==> config.mk <==
export PLATFORM = ihp-sg13g2
export DESIGN_NAME = muldiv_unit
export DESIGN_NICKNAME = d
export VERILOG_FILES = /design/src/rtl/muldiv_pkg.sv /design/src/rtl/muldiv_iter.sv /design/src/rtl/muldiv_unit.sv
export SDC_FILE = /design/constraint.sdc
export NUM_CORES = 1
export LEC_CHECK = 0
export BUFFER_PORTS_ARGS = -buffer_cell sg13g2_buf_2
export CORE_UTILIZATION = 62
export DETAILED_ROUTE_END_ITERATION = 10
export PLACE_DENSITY = 0.83
export SLEW_MARGIN = 20
export SYNTH_ARGS = -nofsm -noshare
export SYNTH_HDL_FRONTEND = slang
export SYNTH_SLANG_ARGS = --single-unit
==> constraint.sdc <==
create_clock -name clk -period 3.81 [get_ports clk]
set_clock_uncertainty 0.15 [all_clocks]
set_input_delay 0.1905 -clock clk [delete_from_list [all_inputs] [get_ports clk]]
set_output_delay 0.1905 -clock clk [all_outputs]
set_load 0.01 [all_outputs]
==> src/rtl/muldiv_pkg.sv <==
// Shared definitions for the multiply/divide unit: op codes, FSM states,
// iteration count and a small magnitude helper.
package muldiv_pkg;

    typedef enum logic [2:0] {
        MD_MUL   = 3'd0,
        MD_MULTU = 3'd1,
        MD_DIV   = 3'd2,
        MD_DIVU  = 3'd3,
        MD_MTHI  = 3'd4,
        MD_MTLO  = 3'd5
    } md_op_e;

    typedef enum logic [1:0] {
        ST_IDLE = 2'd0,
        ST_CALC = 2'd1,
        ST_FIX  = 2'd2,
        ST_DONE = 2'd3
    } md_state_e;

    localparam int MD_ITERS = 32;
    localparam int MD_CNT_W = $clog2(MD_ITERS);

    // Two's-complement magnitude; 0x80000000 maps to itself, which is the
    // correct unsigned magnitude.
    function automatic logic [31:0] md_abs(input logic [31:0] x);
        return x[31] ? (~x + 32'd1) : x;
    endfunction

endpackage

==> src/rtl/muldiv_iter.sv <==
// Radix-2 iterative datapath: 64-bit shift-add multiply or restoring
// shift-subtract divide on unsigned magnitudes, plus the step counter.
// Multiply: acc ends as the 64-bit product.
// Divide:   acc ends as {remainder, quotient}.
module muldiv_iter
    import muldiv_pkg::*;
(
    input  logic        clk,
    input  logic        rst,
    input  logic        start,
    input  logic        step,
    input  logic        is_div,
    input  logic [31:0] op_a,
    input  logic [31:0] op_b,
    output logic [63:0] acc,
    output logic        last
);

    logic [63:0]         acc_q, acc_d;
    logic [31:0]         b_q, b_d;
    logic                div_q, div_d;
    logic [MD_CNT_W-1:0] cnt_q, cnt_d;

    logic [32:0] mul_sum;
    logic [32:0] rem_shift;
    logic        rem_ge;
    logic [31:0] rem_diff;

    // Next-state for the accumulator: load on start, one radix-2 step per enable.
    always_comb begin
        acc_d     = acc_q;
        b_d       = b_q;
        div_d     = div_q;
        cnt_d     = cnt_q;
        // Multiply: conditionally add multiplicand into the high half, then shift right.
        mul_sum   = {1'b0, acc_q[63:32]} + (acc_q[0] ? {1'b0, b_q} : 33'd0);
        // Divide: shift partial remainder left by one and trial-subtract.
        // A difference that fits means it is below the divisor, so 32 bits suffice.
        rem_shift = acc_q[63:31];
        rem_ge    = (rem_shift >= {1'b0, b_q});
        rem_diff  = rem_shift[31:0] - b_q;
        if (start) begin
            acc_d = {32'd0, op_a};
            b_d   = op_b;
            div_d = is_div;
            cnt_d = '0;
        end else if (step) begin
            if (div_q) begin
                acc_d = rem_ge ? {rem_diff, acc_q[30:0], 1'b1}
                               : {rem_shift[31:0], acc_q[30:0], 1'b0};
            end else begin
                acc_d = {mul_sum, acc_q[31:1]};
            end
            cnt_d = cnt_q + 1'b1;
        end
    end

    // Datapath registers with synchronous reset.
    always_ff @(posedge clk) begin
        if (rst) begin
            acc_q <= '0;
            b_q   <= '0;
            div_q <= 1'b0;
            cnt_q <= '0;
        end else begin
            acc_q <= acc_d;
            b_q   <= b_d;
            div_q <= div_d;
            cnt_q <= cnt_d;
        end
    end

    assign acc  = acc_q;
    assign last = (cnt_q == MD_CNT_W'(MD_ITERS - 1));

endmodule

==> src/rtl/muldiv_unit.sv <==
// Multi-cycle multiply/divide unit with architectural HI/LO registers.
// Optional build macro MULDIV_FAST_MUL_EN: MUL/MULTU use a combinational
// multiplier and complete in one cycle (IDLE -> DONE); divides stay iterative.
module muldiv_unit
    import muldiv_pkg::*;
#(
    parameter int          XLEN         = 32,
    parameter logic [31:0] HILO_RST_VAL = 32'h0
) (
    input  logic            clk,
    input  logic            rst,
    input  logic            req,
    input  logic [2:0]      op,
    input  logic [XLEN-1:0] rs_val,
    input  logic [XLEN-1:0] rt_val,
    output logic            busy,
    output logic            done,
    output logic [XLEN-1:0] result,
    output logic [XLEN-1:0] hi,
    output logic [XLEN-1:0] lo
);

    md_state_e   state_q, state_d;
    logic [2:0]  op_q, op_d;
    logic        neg_res_q, neg_res_d;   // operand signs differ
    logic        neg_rem_q, neg_rem_d;   // dividend negative
    logic        divz_q, divz_d;         // divisor was zero
    logic [31:0] hi_q, hi_d;
    logic [31:0] lo_q, lo_d;
    logic [31:0] result_q, result_d;

    logic        it_start, it_step, it_is_div, it_last;
    logic [31:0] it_a, it_b;
    logic [63:0] it_acc;

    logic [63:0] prod_fix;
    logic [31:0] quot_fix, rem_fix;

`ifdef MULDIV_FAST_MUL_EN
    logic [63:0] fast_prod;
    // Unsigned 64-bit product; its low word also equals the low word of the signed product.
    assign fast_prod = {32'd0, rs_val} * {32'd0, rt_val};
`endif

    muldiv_iter u_iter (
        .clk    (clk),
        .rst    (rst),
        .start  (it_start),
        .step   (it_step),
        .is_div (it_is_div),
        .op_a   (it_a),
        .op_b   (it_b),
        .acc    (it_acc),
        .last   (it_last)
    );

    // Sign correction of the raw unsigned datapath result.
    always_comb begin
        prod_fix = neg_res_q ? (~it_acc + 64'd1) : it_acc;
        quot_fix = divz_q ? 32'hFFFF_FFFF
                          : (neg_res_q ? (~it_acc[31:0] + 32'd1) : it_acc[31:0]);
        rem_fix  = neg_rem_q ? (~it_acc[63:32] + 32'd1) : it_acc[63:32];
    end

    // FSM next-state, operand capture and HI/LO/result updates.
    always_comb begin
        state_d   = state_q;
        op_d      = op_q;
        neg_res_d = neg_res_q;
        neg_rem_d = neg_rem_q;
        divz_d    = divz_q;
        hi_d      = hi_q;
        lo_d      = lo_q;
        result_d  = result_q;
        it_start  = 1'b0;
        it_step   = 1'b0;
        it_is_div = 1'b0;
        it_a      = rs_val;
        it_b      = rt_val;
        case (state_q)
            ST_IDLE: begin
                if (req) begin
                    case (op)
                        MD_MTHI: hi_d = rs_val;
                        MD_MTLO: lo_d = rs_val;
`ifdef MULDIV_FAST_MUL_EN
                        MD_MUL: begin
                            result_d = fast_prod[31:0];
                            op_d     = op;
                            state_d  = ST_DONE;
                        end
                        MD_MULTU: begin
                            hi_d    = fast_prod[63:32];
                            lo_d    = fast_prod[31:0];
                            op_d    = op;
                            state_d = ST_DONE;
                        end
`else
                        MD_MUL, MD_MULTU,
`endif
                        MD_DIV, MD_DIVU: begin
                            // Signed ops work on magnitudes and fix the sign in FIX.
                            if (op == MD_MUL || op == MD_DIV) begin
                                it_a      = md_abs(rs_val);
                                it_b      = md_abs(rt_val);
                                neg_res_d = rs_val[31] ^ rt_val[31];
                                neg_rem_d = rs_val[31];
                            end else begin
                                neg_res_d = 1'b0;
                                neg_rem_d = 1'b0;
                            end
                            it_start  = 1'b1;
                            it_is_div = (op == MD_DIV) || (op == MD_DIVU);
                            divz_d    = (rt_val == 32'd0);
                            op_d      = op;
                            state_d   = ST_CALC;
                        end
                        default: ;
                    endcase
                end
            end
            ST_CALC: begin
                it_step = 1'b1;
                if (it_last) begin
                    state_d = ST_FIX;
                end
            end
            ST_FIX: begin
                case (op_q)
                    MD_MUL:   result_d = prod_fix[31:0];
                    MD_MULTU: begin
                        hi_d = prod_fix[63:32];
                        lo_d = prod_fix[31:0];
                    end
                    default: begin
                        hi_d = rem_fix;
                        lo_d = quot_fix;
                    end
                endcase
                state_d = ST_DONE;
            end
            ST_DONE: state_d = ST_IDLE;
            default: state_d = ST_IDLE;
        endcase
    end

    // State and architectural registers; reset aborts any operation in flight.
    always_ff @(posedge clk) begin
        if (rst) begin
            state_q   <= ST_IDLE;
            op_q      <= 3'd0;
            neg_res_q <= 1'b0;
            neg_rem_q <= 1'b0;
            divz_q    <= 1'b0;
            hi_q      <= HILO_RST_VAL;
            lo_q      <= HILO_RST_VAL;
            result_q  <= 32'd0;
        end else begin
            state_q   <= state_d;
            op_q      <= op_d;
            neg_res_q <= neg_res_d;
            neg_rem_q <= neg_rem_d;
            divz_q    <= divz_d;
            hi_q      <= hi_d;
            lo_q      <= lo_d;
            result_q  <= result_d;
        end
    end

    assign busy   = (state_q == ST_CALC) || (state_q == ST_FIX);
    assign done   = (state_q == ST_DONE);
    assign result = result_q;
    assign hi     = hi_q;
    assign lo     = lo_q;

endmodule

==> metrics.cfg, run 1 <==
[run_status]
status = completed

[cts]
cts_tree = done
clockBufferDepth = 3
cts.sinks = 206
clkLatencyLatePin_ps = 310
cts_buffers = 31
clkTransAtPathRegs_ps = 30
cts_root_buf = buf_8
h-tree-depth = 2
ctsResizeCount = 0

[drt]
drc = 0
via_per_inst = 6.66
drtAntennaViolNets = 0
routedWlPerCell_um = 28.6
num_vias = 18904
dr.pass1.iters = 5
wirelength_mm = 81.1
drt_iter0_drc = 1800

[final_layout]
final_common_cell = nor2_1
final_util_pct = 70.7
fin_nets = 2908
fin_cells = 2839
drive_gt1_share_pct = 8.00
diodes = 0
layout_common_cells = nor2_1, a21oi_1, buf_1
area_growth_pct = 12.3
n_fill_cell = 2500

[floorplan]
dieArea_um2 = 68100
ios = 168
initial_core_util_pct = 63.0
tap_cells = 0
rows = 59
die_width_um = 261
core_um2 = 50300
die_h_um = 261

[worst_setup_path]
crit_path_end = u_iter.acc[62]
r2r_slack_ps = 510
r2r_end = u_iter.acc[62]
r2r_start = u_iter.acc[0]
cp.arrival_ps = 3320
critical_path_class = reg2reg
worstPathRequired_ps = 3830
startpoint = u_iter.acc[0]
end_kind = register
path_max_fanout = 8
reg2regPathDepth = 16
start_kind = register

[global_routing]
grt_pass1_vias = 17594
antenna_found_initial = 0
grt_max_degree = 9
track_usage_pct = 15.2
grt_pass1_wl_mm = 124
grt-ovfl-total = 0

[pwr]
cellLeakagePower_nw = 1100
p_total_mw = 5.88
pwr_density_cell_nw_per_um2 = 165
swShare_pct = 22.7
p_sw_mw = 1.34
clockPowerShare_pct = 31.1
combPwrFrac_pct = 16.2
p_seq_share_pct = 52.8
vdd_drop_max_v = 0.00316
internal_power_mw = 4.54

[timing]
max_freq_mhz = 303
tightest_slew_ps = 651
fin_tns_setup_ps = 0
setup_viol = 0
maxSlewViolCount = 0
min_period_ps = 3300
min_period_over_period_pct = 86.6
rsz0062_at_grt = no
finalHoldViolations = 0
drv_fanout = 0
slew_headroom_pct = 74.0

[synth]
synth_cell_type_count = 37
synthCells = 2484
synth-seq-cells = 206
yosys_warnings = 1
synth.top_cell.area_share_pct = 31.9
synth_seq_area_share_pct = 31.9
synth.area.top_cells = dfrbpq_1, nor2_1, a21oi_1
yosys.area.top_type = dfrbpq_1
synth_area_um2 = 31700
yosys_most_used_dff = dfrbpq_1
avgSynthCellArea_um2 = 12.8

[place]
portBuffers = 167
placedCellCount = 2774
place_congestion = 0.569
place_hpwl_mm = 65.2

[worst_hold_path]
hold_path.class = in2reg
worstHoldPathCells = 4
worstHoldStart = rt_val[8]

[job]
cap_violations = 0

## power groups by stage
stage	Clock [mW]	Sequential [mW]	Combinational (mW)
2_1_floorplan	0	3.07	0.735
3_3_place_gp	0	3.12	0.868
3_5_place_dp	0	3.12	0.897
4_1_cts	1.82	3.10	0.922
5_1_grt	1.90	3.11	1.03
6_report	1.83	3.10	0.951
## flip-flops by register name, indices dropped and copies added, names as in the netlist
name          count
lo               32
u_iter.acc       64
u_iter.div_q      1
u_iter.b_q       32
neg_res_q         1
result           32
divz_q            1
neg_rem_q         1
state_q           2
u_iter.cnt_q      5
op_q              3
hi               32
## metrics by stage
stage	worst slack, ps	hold WS, ps	area (µm²)
6_report	511	20.3	35600
5_1_grt	310	4.19	35600
4_1_cts	591	1.65	35600
3_5_place_dp	597	127	33700
3_3_place_gp	697	126	33700
2_1_floorplan	1140	117	33200
## logic make-up after synthesis
group                  synth area share [%]
AND/OR/NAND/NOR                        26.1
AO/OA/AOI/OAI                          20.7
buffers and inverters                  10.1
XOR/XNOR                               10.1
flip-flops                             31.9
multiplexers                           1.15
other                                0.0229
## critical path: stages (launching register included)
cell      delay, ps
dfrbpq_1        260
buf_1           200
buf_1           190
nand2_1         110
xnor2_1         120
nor2_1           60
and4_1          100
a221oi_1        340
a21o_1          310
and4_1          230
o21ai_1          80
a221oi_1        250
a21oi_1          90
a21o_1          130
nor4_1          200
mux2_1          220
nor4_2          120
## synth_stat cells, types with 2 or more instances
| cell | n |
|---|---|
| nor2b_1 | 32 |
| nor4_1 | 21 |
| a221oi_1 | 62 |
| a22oi_1 | 50 |
| or4_1 | 5 |
| dfrbpq_1 | 206 |
| buf_4 | 34 |
| buf_1 | 220 |
| a21o_1 | 49 |
| or2_1 | 21 |
| nand3b_1 | 13 |
| xor2_1 | 47 |
| and4_1 | 11 |
| nand2_1 | 185 |
| or3_1 | 11 |
| and3_1 | 10 |
| nor3_1 | 90 |
| a21oi_2 | 3 |
| a21oi_1 | 277 |
| nand4_1 | 16 |
| o21ai_1 | 212 |
| nand2b_1 | 55 |
| nand3_1 | 57 |
| buf_8 | 5 |
| and2_1 | 51 |
| xnor2_1 | 173 |
| nor3_2 | 7 |
| nor4_2 | 10 |
| nor2_2 | 2 |
| mux2_1 | 20 |
| inv_1 | 111 |
| nor2_1 | 370 |
| buf_2 | 43 |
| nand2b_2 | 2 |
## repair_timing
action                                 in CTS  in global routing
setup buffers                               0                  0
hold buffers                               30                  1
endpoints found under the hold margin      33                  1
## worst min-delay path by stage
stage                    endpoint  slack, ps
floorplan                 op_q[2]        120
global placement          op_q[2]        130
detailed placement        op_q[2]        130
CTS                 u_iter.acc[8]          2
global route               hi[28]          4
finish              u_iter.b_q[8]         20
## metal layers
metal   routed length (µm)  global-route usage [%]  up-vias
Metal5                 214                       0        -
Metal4                8140                    1.09       22
Metal3               32700                    21.6     1181
Metal2               40100                    40.0     8730
Metal1                   -                       -     8971
## final cells by class
class / count / area (µm²) / area share, %
multi-input combinational: 1863 / 18400 / 51.6
sequential: 206 / 10100 / 28.4
timing repair buffer: 418 / 3620 / 10.2
tie: 206 / 1500 / 4.20
clock buffer: 33 / 1390 / 3.90
inverter: 112 / 611 / 1.72
clock inverter: 1 / 7.26 / 0.0204
Power figures use the tool's default switching activity.
==> inputs of run 2 (changes only) <==
- CELL_PAD_IN_SITES_DETAIL_PLACEMENT: default -> 1
- CELL_PAD_IN_SITES_GLOBAL_PLACEMENT: default -> 1
- CORE_UTILIZATION: 62 -> 47
- PLACE_DENSITY: 0.83 -> default
- PLACE_DENSITY_LB_ADDON: default -> 0.1
==> run 2 against run 1 <==
Net effect:
- register-to-register slack worse by 150 ps
- via count down 2.7%
- first-iteration DRC count down 30%
- critical path depth up 15
- count of clock-buffer cells in the layout unchanged
- total power up 0.74%
- sequential share of layout area down 0.32 points
- sequential power about the same
- non-clock buffer count up 43
- critical endpoint is now u_iter.b_q[24]
- largest power group unchanged
- highest routed layer is now Metal4
==> metrics.cfg, run 2 (synthesis gave the netlist of run 1 again) <==
[final_layout]
seq_area_um2 = 10100  ; unchanged
n_fill_cell = 4915  ; was 2,500
fin_cells = 2882  ; was 2,839
final_common_cell = nor2_1  ; unchanged
multi_input_area_um2 = 18400  ; about the same
drive_gt1_share_pct = 8.26  ; was 8.00%
final_util_pct = 54.0  ; was 70.7%
postLayoutCellArea_um2 = 36000  ; was 35,600 µm²
fin_nets = 2951  ; was 2,908
largest_reg_flops = 64  ; unchanged
area_growth_pct = 13.6  ; was 12.3%
diodes = 0  ; unchanged
layout_common_cells = nor2_1, a21oi_1, buf_1  ; unchanged

[worst_hold_path]
hold_path.class = in2reg  ; unchanged
worstHoldStart = rt_val[13]  ; was rt_val[8]
whs_endpoint = u_iter.b_q[13]  ; was u_iter.b_q[8]
worstHoldPathCells = 5  ; was 4

[drt]
via_per_inst = 6.39  ; was 6.66
routedWlPerCell_um = 31.5  ; was 28.6 µm
drt_iter0_drc = 1256  ; was 1,800
drc = 0  ; unchanged
drtAntennaViolNets = 0  ; unchanged
wirelength_mm = 90.7  ; was 81.1 mm
dr.pass1.iters = 5  ; unchanged
num_vias = 18402  ; was 18,904

[timing]
tightest_slew_ps = 764  ; was 651 ps
worst_hold_slack_ps = 23.9  ; was 20.3 ps
min_period_ps = 3800  ; was 3300 ps
maxSlewViolCount = 0  ; unchanged
finalHoldViolations = 0  ; unchanged
max_freq_mhz = 263  ; was 303 MHz
drv_fanout = 0  ; unchanged
layout_setup_ws_ps = 11.2  ; was 511 ps
min_period_over_period_pct = 99.7  ; was 86.6%
slew_headroom_pct = 69.5  ; was 74.0%
setup_viol = 0  ; unchanged
fin_tns_setup_ps = 0  ; unchanged

[floorplan]
rows = 68  ; was 59
initial_core_util_pct = 47.5  ; was 63.0%
tap_cells = 0  ; unchanged
core_um2 = 66600  ; was 50,300 µm²
die_h_um = 295  ; was 261 µm
ios = 168  ; unchanged
die_width_um = 295  ; was 261 µm
dieArea_um2 = 86800  ; was 68,100 µm²

[worst_setup_path]
r2r_start = u_iter.acc[0]  ; unchanged
reg2regPathDepth = 19  ; was 16
cp_slowest_stage_delay_ps = 360  ; was 340 ps
critical_path_class = in2reg  ; was reg2reg
r2r_end = u_iter.acc[62]  ; unchanged
path_max_fanout = 5  ; was 8
crit_buf_inv = 20  ; was 2
worstPathRequired_ps = 3840  ; was 3830 ps
end_kind = register  ; unchanged
crit_top_cell = buf_1
r2r_slack_ps = 360  ; was 510 ps
cp.arrival_ps = 3830  ; was 3320 ps
cpLargestDelayFamily = buffers and inverters  ; was compound AO/OA/AOI/OAI gates
start_kind = input port  ; was register
cpMaxStageDelayCell = dlygate4sd3_1  ; was a221oi_1

[cts]
clockBufferDepth = 3  ; unchanged
cts_tree = done  ; unchanged
clkLatencyLatePin_ps = 320  ; was 310 ps
h-tree-depth = 2  ; unchanged
clkTransAtPathRegs_ps = 30  ; about the same
cts_buffers = 31  ; unchanged
cts_root_buf = buf_8  ; unchanged
cts.sinks = 206  ; unchanged

[global_routing]
antenna_found_initial = 0  ; unchanged
grt_pass1_vias = 18478  ; was 17,594
grt_pass1_wl_mm = 135  ; was 124 mm
grt-ovfl-total = 0  ; unchanged
track_usage_pct = 13.4  ; was 15.2%
grt_max_degree = 9  ; unchanged

[job]
cap_violations = 0  ; unchanged

[pwr]
vdd_drop_max_v = 0.00699  ; was 0.00316 V
p_total_mw = 5.92  ; was 5.88 mW
cellLeakagePower_nw = 1770  ; was 1100 nW
pwr_density_cell_nw_per_um2 = 165  ; about the same

[run_status]
status = completed  ; unchanged

[place]
dpl_cell_area_um2 = 33800  ; was 33,700 µm²
place_hpwl_mm = 73.7  ; was 65.2 mm
placedCellCount = 2787  ; was 2,774
place_congestion = 0.505  ; was 0.569
portBuffers = 167  ; unchanged
dp_slack_ps = 414  ; was 597 ps

[run 2: final cells by class]
type / count / share of cell area [%]
multi-input cells: 1863 / 51.1
flip-flops and latches: 206 / 28.0
repair buffers: 461 / 11.2
tie cells: 206 / 4.15
clock buffers: 33 / 3.86
inverters: 112 / 1.70
clock inverters: 1 / 0.0202
[run 2: power breakdown]
group,internal (mW),total (mW),switching (mW)
logic,0.362,0.963,0.602
clock network,1.16,1.86,0.697
registers,3.03,3.10,0.0728
[run 2: worst max path at each step]
stage	startpoint	end	cells past startpoint
floorplan	u_iter.acc[32]	u_iter.acc[62]	21
global placement	u_iter.acc[0]	u_iter.acc[62]	19
detailed placement	u_iter.acc[0]	u_iter.acc[62]	19
CTS	rt_val[0]	divz_q	17
global route	rt_val[0]	u_iter.b_q[24]	31
finish	rt_val[0]	u_iter.b_q[24]	31
[run 2: worst register-to-register path, stage delays in order, from the launching register on]
cell      delay, ps
dfrbpq_1        240
buf_8           120
buf_2           120
buf_2           100
buf_1           170
buf_1           200
nand2_1         100
xnor2_1         140
nor3_1          130
o21ai_1          90
a22oi_1         170
nand2_1         210
nand3_1         140
nand4_1         190
and4_1          170
or2_1           150
a21o_1          120
nor4_1          260
mux2_1          230
nor4_2          120
[run 2: routing by layer]
metal,GRT usage [%],wire length (µm),vias up
Metal3,20.0,37400,617
Metal4,1.05,5500,0
Metal2,33.8,47800,8711
Metal5,0,0,-
Metal1,-,-,9074
[run 2: what timing repair did]
item / 4_1_cts / 5_1_grt
hold buffers: 37 / 0
setup buffers: 0 / 24
hold endpoints to repair: 37 / 0
setup endpoints to repair: 0 / 1
gates resized for setup: 0 / 2
==> inputs of run 3 (changes only) <==
- ABC_AREA: default -> 1
==> run 3 against run 2 <==
Net effect:
- the flow now finishes with violations (setup timing)
- critical path depth grew 13
- die area is 4.4% lower
- area after synthesis decreased by 5.0%
- clock power is essentially flat
- sequential share of layout area grew 0.49 points
- sequential power increased by 10%
- fmax fell by 12%
- total power grew 17%
- via count is 3.5% lower
- wire length decreased by 8.0%
- worst setup slack got worse by 520 ps
- final cell count is 2.5% higher
- critical path type is now reg2reg
- largest cell class unchanged
==> metrics.cfg, run 3 <==
[drt]
via_per_inst = 6.01  ; was 6.39
drc = 0  ; unchanged
drt_iter0_drc = 1172  ; was 1,256
wirelength_mm = 83.4  ; was 90.7 mm
dr.pass1.iters = 5  ; unchanged
drtAntennaViolNets = 0  ; unchanged
routedWlPerCell_um = 28.2  ; was 31.5 µm
num_vias = 17755  ; was 18,402

[timing]
min_period_ps = 4320  ; was 3800 ps
finalHoldViolations = 0  ; unchanged
drv_fanout = 0  ; unchanged
max_freq_mhz = 232  ; was 263 MHz
rsz0062_at_grt = yes
fin_tns_setup_ps = -940  ; was 0 ps
setup_viol = 3  ; was 0
min_period_over_period_pct = 113  ; was 99.7%
slew_headroom_pct = 76.6  ; was 69.5%
tightest_slew_ps = 587  ; was 764 ps
maxSlewViolCount = 0  ; unchanged
layout_setup_ws_ps = -509  ; was 11.2 ps

[final_layout]
fin_cells = 2953  ; was 2,882
layout_common_cells = buf_1, a21oi_1, nand2_1  ; was nor2_1, a21oi_1, buf_1
final_common_cell = buf_1  ; was nor2_1
postLayoutCellArea_um2 = 35400  ; was 36,000 µm²
drive_gt1_share_pct = 13.7  ; was 8.26%
fin_nets = 3022  ; was 2,951
diodes = 0  ; unchanged
area_growth_pct = 17.7  ; was 13.6%
largest_reg_flops = 64  ; unchanged

[place]
place_hpwl_mm = 63.6  ; was 73.7 mm
dpl_cell_area_um2 = 31500  ; was 33,800 µm²
placedCellCount = 2696  ; was 2,787
portBuffers = 167  ; unchanged
place_congestion = 0.504  ; was 0.505
dp_slack_ps = 13.4  ; was 414 ps

[global_routing]
antenna_found_initial = 0  ; unchanged
grt_pass1_wl_mm = 121  ; was 135 mm
grt_max_degree = 9  ; unchanged
grt_pass1_vias = 17279  ; was 18,478
grt-ovfl-total = 0  ; unchanged
track_usage_pct = 12.1  ; was 13.4%

[cts]
cts_root_buf = buf_8  ; unchanged
cts_tree = done  ; unchanged
clkLatencyLatePin_ps = 320  ; about the same
h-tree-depth = 2  ; unchanged
clockBufferDepth = 3  ; unchanged
clkTransAtPathRegs_ps = 30  ; about the same
cts.sinks = 206  ; unchanged
cts_buffers = 31  ; unchanged

[floorplan]
initial_core_util_pct = 47.8  ; was 47.5%
core_um2 = 63000  ; was 66,600 µm²
die_h_um = 288  ; was 295 µm
dieArea_um2 = 83000  ; was 86,800 µm²
tap_cells = 0  ; unchanged
ios = 168  ; unchanged
rows = 66  ; was 68
die_width_um = 288  ; was 295 µm

[synth]
synth.area.top_cells = dfrbpq_1, a21oi_1, o21ai_1  ; was dfrbpq_1, nor2_1, a21oi_1
synth-seq-cells = 206  ; unchanged
ys_top_cells_by_count = a21oi_1, nand2_1, o21ai_1  ; was nor2_1, a21oi_1, buf_1
synth_area_um2 = 30100  ; was 31,700 µm²
avgSynthCellArea_um2 = 12.7  ; was 12.8 µm²
synthCells = 2370  ; was 2,484
synth.most_common_cell = a21oi_1  ; was nor2_1
synth.top_cell.area_share_pct = 33.5  ; was 31.9%
yosys_most_used_dff = dfrbpq_1  ; unchanged
yosys.area.top_type = dfrbpq_1  ; unchanged
yosys_warnings = 1  ; unchanged
synth_seq_area_share_pct = 33.5  ; was 31.9%
synth_cell_type_count = 37  ; unchanged

[worst_hold_path]
hold_path.class = in2reg  ; unchanged

[pwr]
pwr_density_cell_nw_per_um2 = 195  ; was 165 nW/µm²
p_total_mw = 6.90  ; was 5.92 mW
cellLeakagePower_nw = 1580  ; was 1770 nW
vdd_drop_max_v = 0.00398  ; was 0.00699 V

[worst_setup_path]
worstPathRequired_ps = 3850  ; was 3840 ps
end_kind = register  ; unchanged
path_max_fanout = 3  ; was 5
start_kind = register  ; was input port
crit_top_cell = buf_1  ; unchanged
critical_path_class = reg2reg  ; was in2reg
cp.arrival_ps = 4360  ; was 3830 ps
cpMaxStageDelayCell = dfrbpq_2  ; was dlygate4sd3_1
cp_slowest_stage_delay_ps = 210  ; was 360 ps

[run_status]
status = finished with violations  ; was completed
failed_checks = setup timing

[job]
cap_violations = 0  ; unchanged

[run 3: cell types whose count changed in the layout (fill, tap and decap cells not counted), moves of 45 or more]
cell	previous run	this run
nand2_2	1	52
inv_1	111	173
o21ai_1	212	284
nand3_1	57	132
and2_1	51	0
buf_1	248	334
nand2_1	185	293
nor2_1	370	194
a221oi_1	62	17
xnor2_1	173	75
[run 3: final timing paths]
| check | startpoint | to | slack [ps] | depth (start not counted) |
|---|---|---|---|---|
| setup / recovery | u_iter.acc[1] | lo[1] | -510 | 44 |
| hold / removal | rt_val[2] | u_iter.b_q[2] | 20 | 4 |
| setup reg to reg | u_iter.acc[1] | lo[1] | -510 | 44 |
| hold reg to reg | u_iter.cnt_q[2] | u_iter.cnt_q[2] | 140 | 2 |
[run 3: report_power, final]
group          switching (mW)  internal [mW]
registers               0.163           3.25
logic                    1.03          0.626
clock network           0.678           1.16
total                    1.87           5.03
[run 3: area by class of cell]
type	count	area [µm²]
Clock inverter	1	7.26
Timing Repair Buffer	586	5340
Multi-Input combinational cell	1692	15700
Tie cell	206	1500
Clock buffer	33	1390
Inverter	229	1400
Fill cell	4698	27600
Sequential cell	206	10100
[run 3: critical path: cells and delay by family (launching register included)]
| family | cells | cell delay (ps) |
|---|---|---|
| buf+inv | 40 | 3400 |
| simple gates | 1 | 60 |
| flops | 1 | 210 |
| compound gates | 3 | 360 |
[run 3: what timing repair did]
item                       in CTS  in global routing
hold buffers                   66                  0
setup endpoints to repair       0                 60
resized for setup               0                 72
setup buffers                   0                157
hold endpoints to repair       82                  0
[run 3: layer usage]
metal,share of wire (%),global-route usage (%),wire (µm),vias up
Metal5,0.0024,0,2,-
Metal4,5.0,0.688,4190,2
Metal3,42,18.6,34700,528
Metal2,53,30.5,44500,8302
Metal1,-,-,-,8923
[run 3: metrics by stage]
stage | hold slack, ps | util (%)
2_1_floorplan | 114 | -
3_3_place_gp | 127 | 50.0
3_5_place_dp | 131 | 50.0
4_1_cts | 1.39 | 53.9
5_1_grt | 9.66 | 56.2
6_report | 23.1 | 56.2
[run 3: logic make-up after synthesis]
kind of cell / after synthesis / synth area share [%]
and+or+nand+nor: 895 / 24.8
AOI/OAI and AO/OA: 705 / 22.2
buffers and inverters: 471 / 15.0
DFF: 206 / 33.5
xor gates and xnor gates: 92 / 4.44
other: 1 / 0.0241
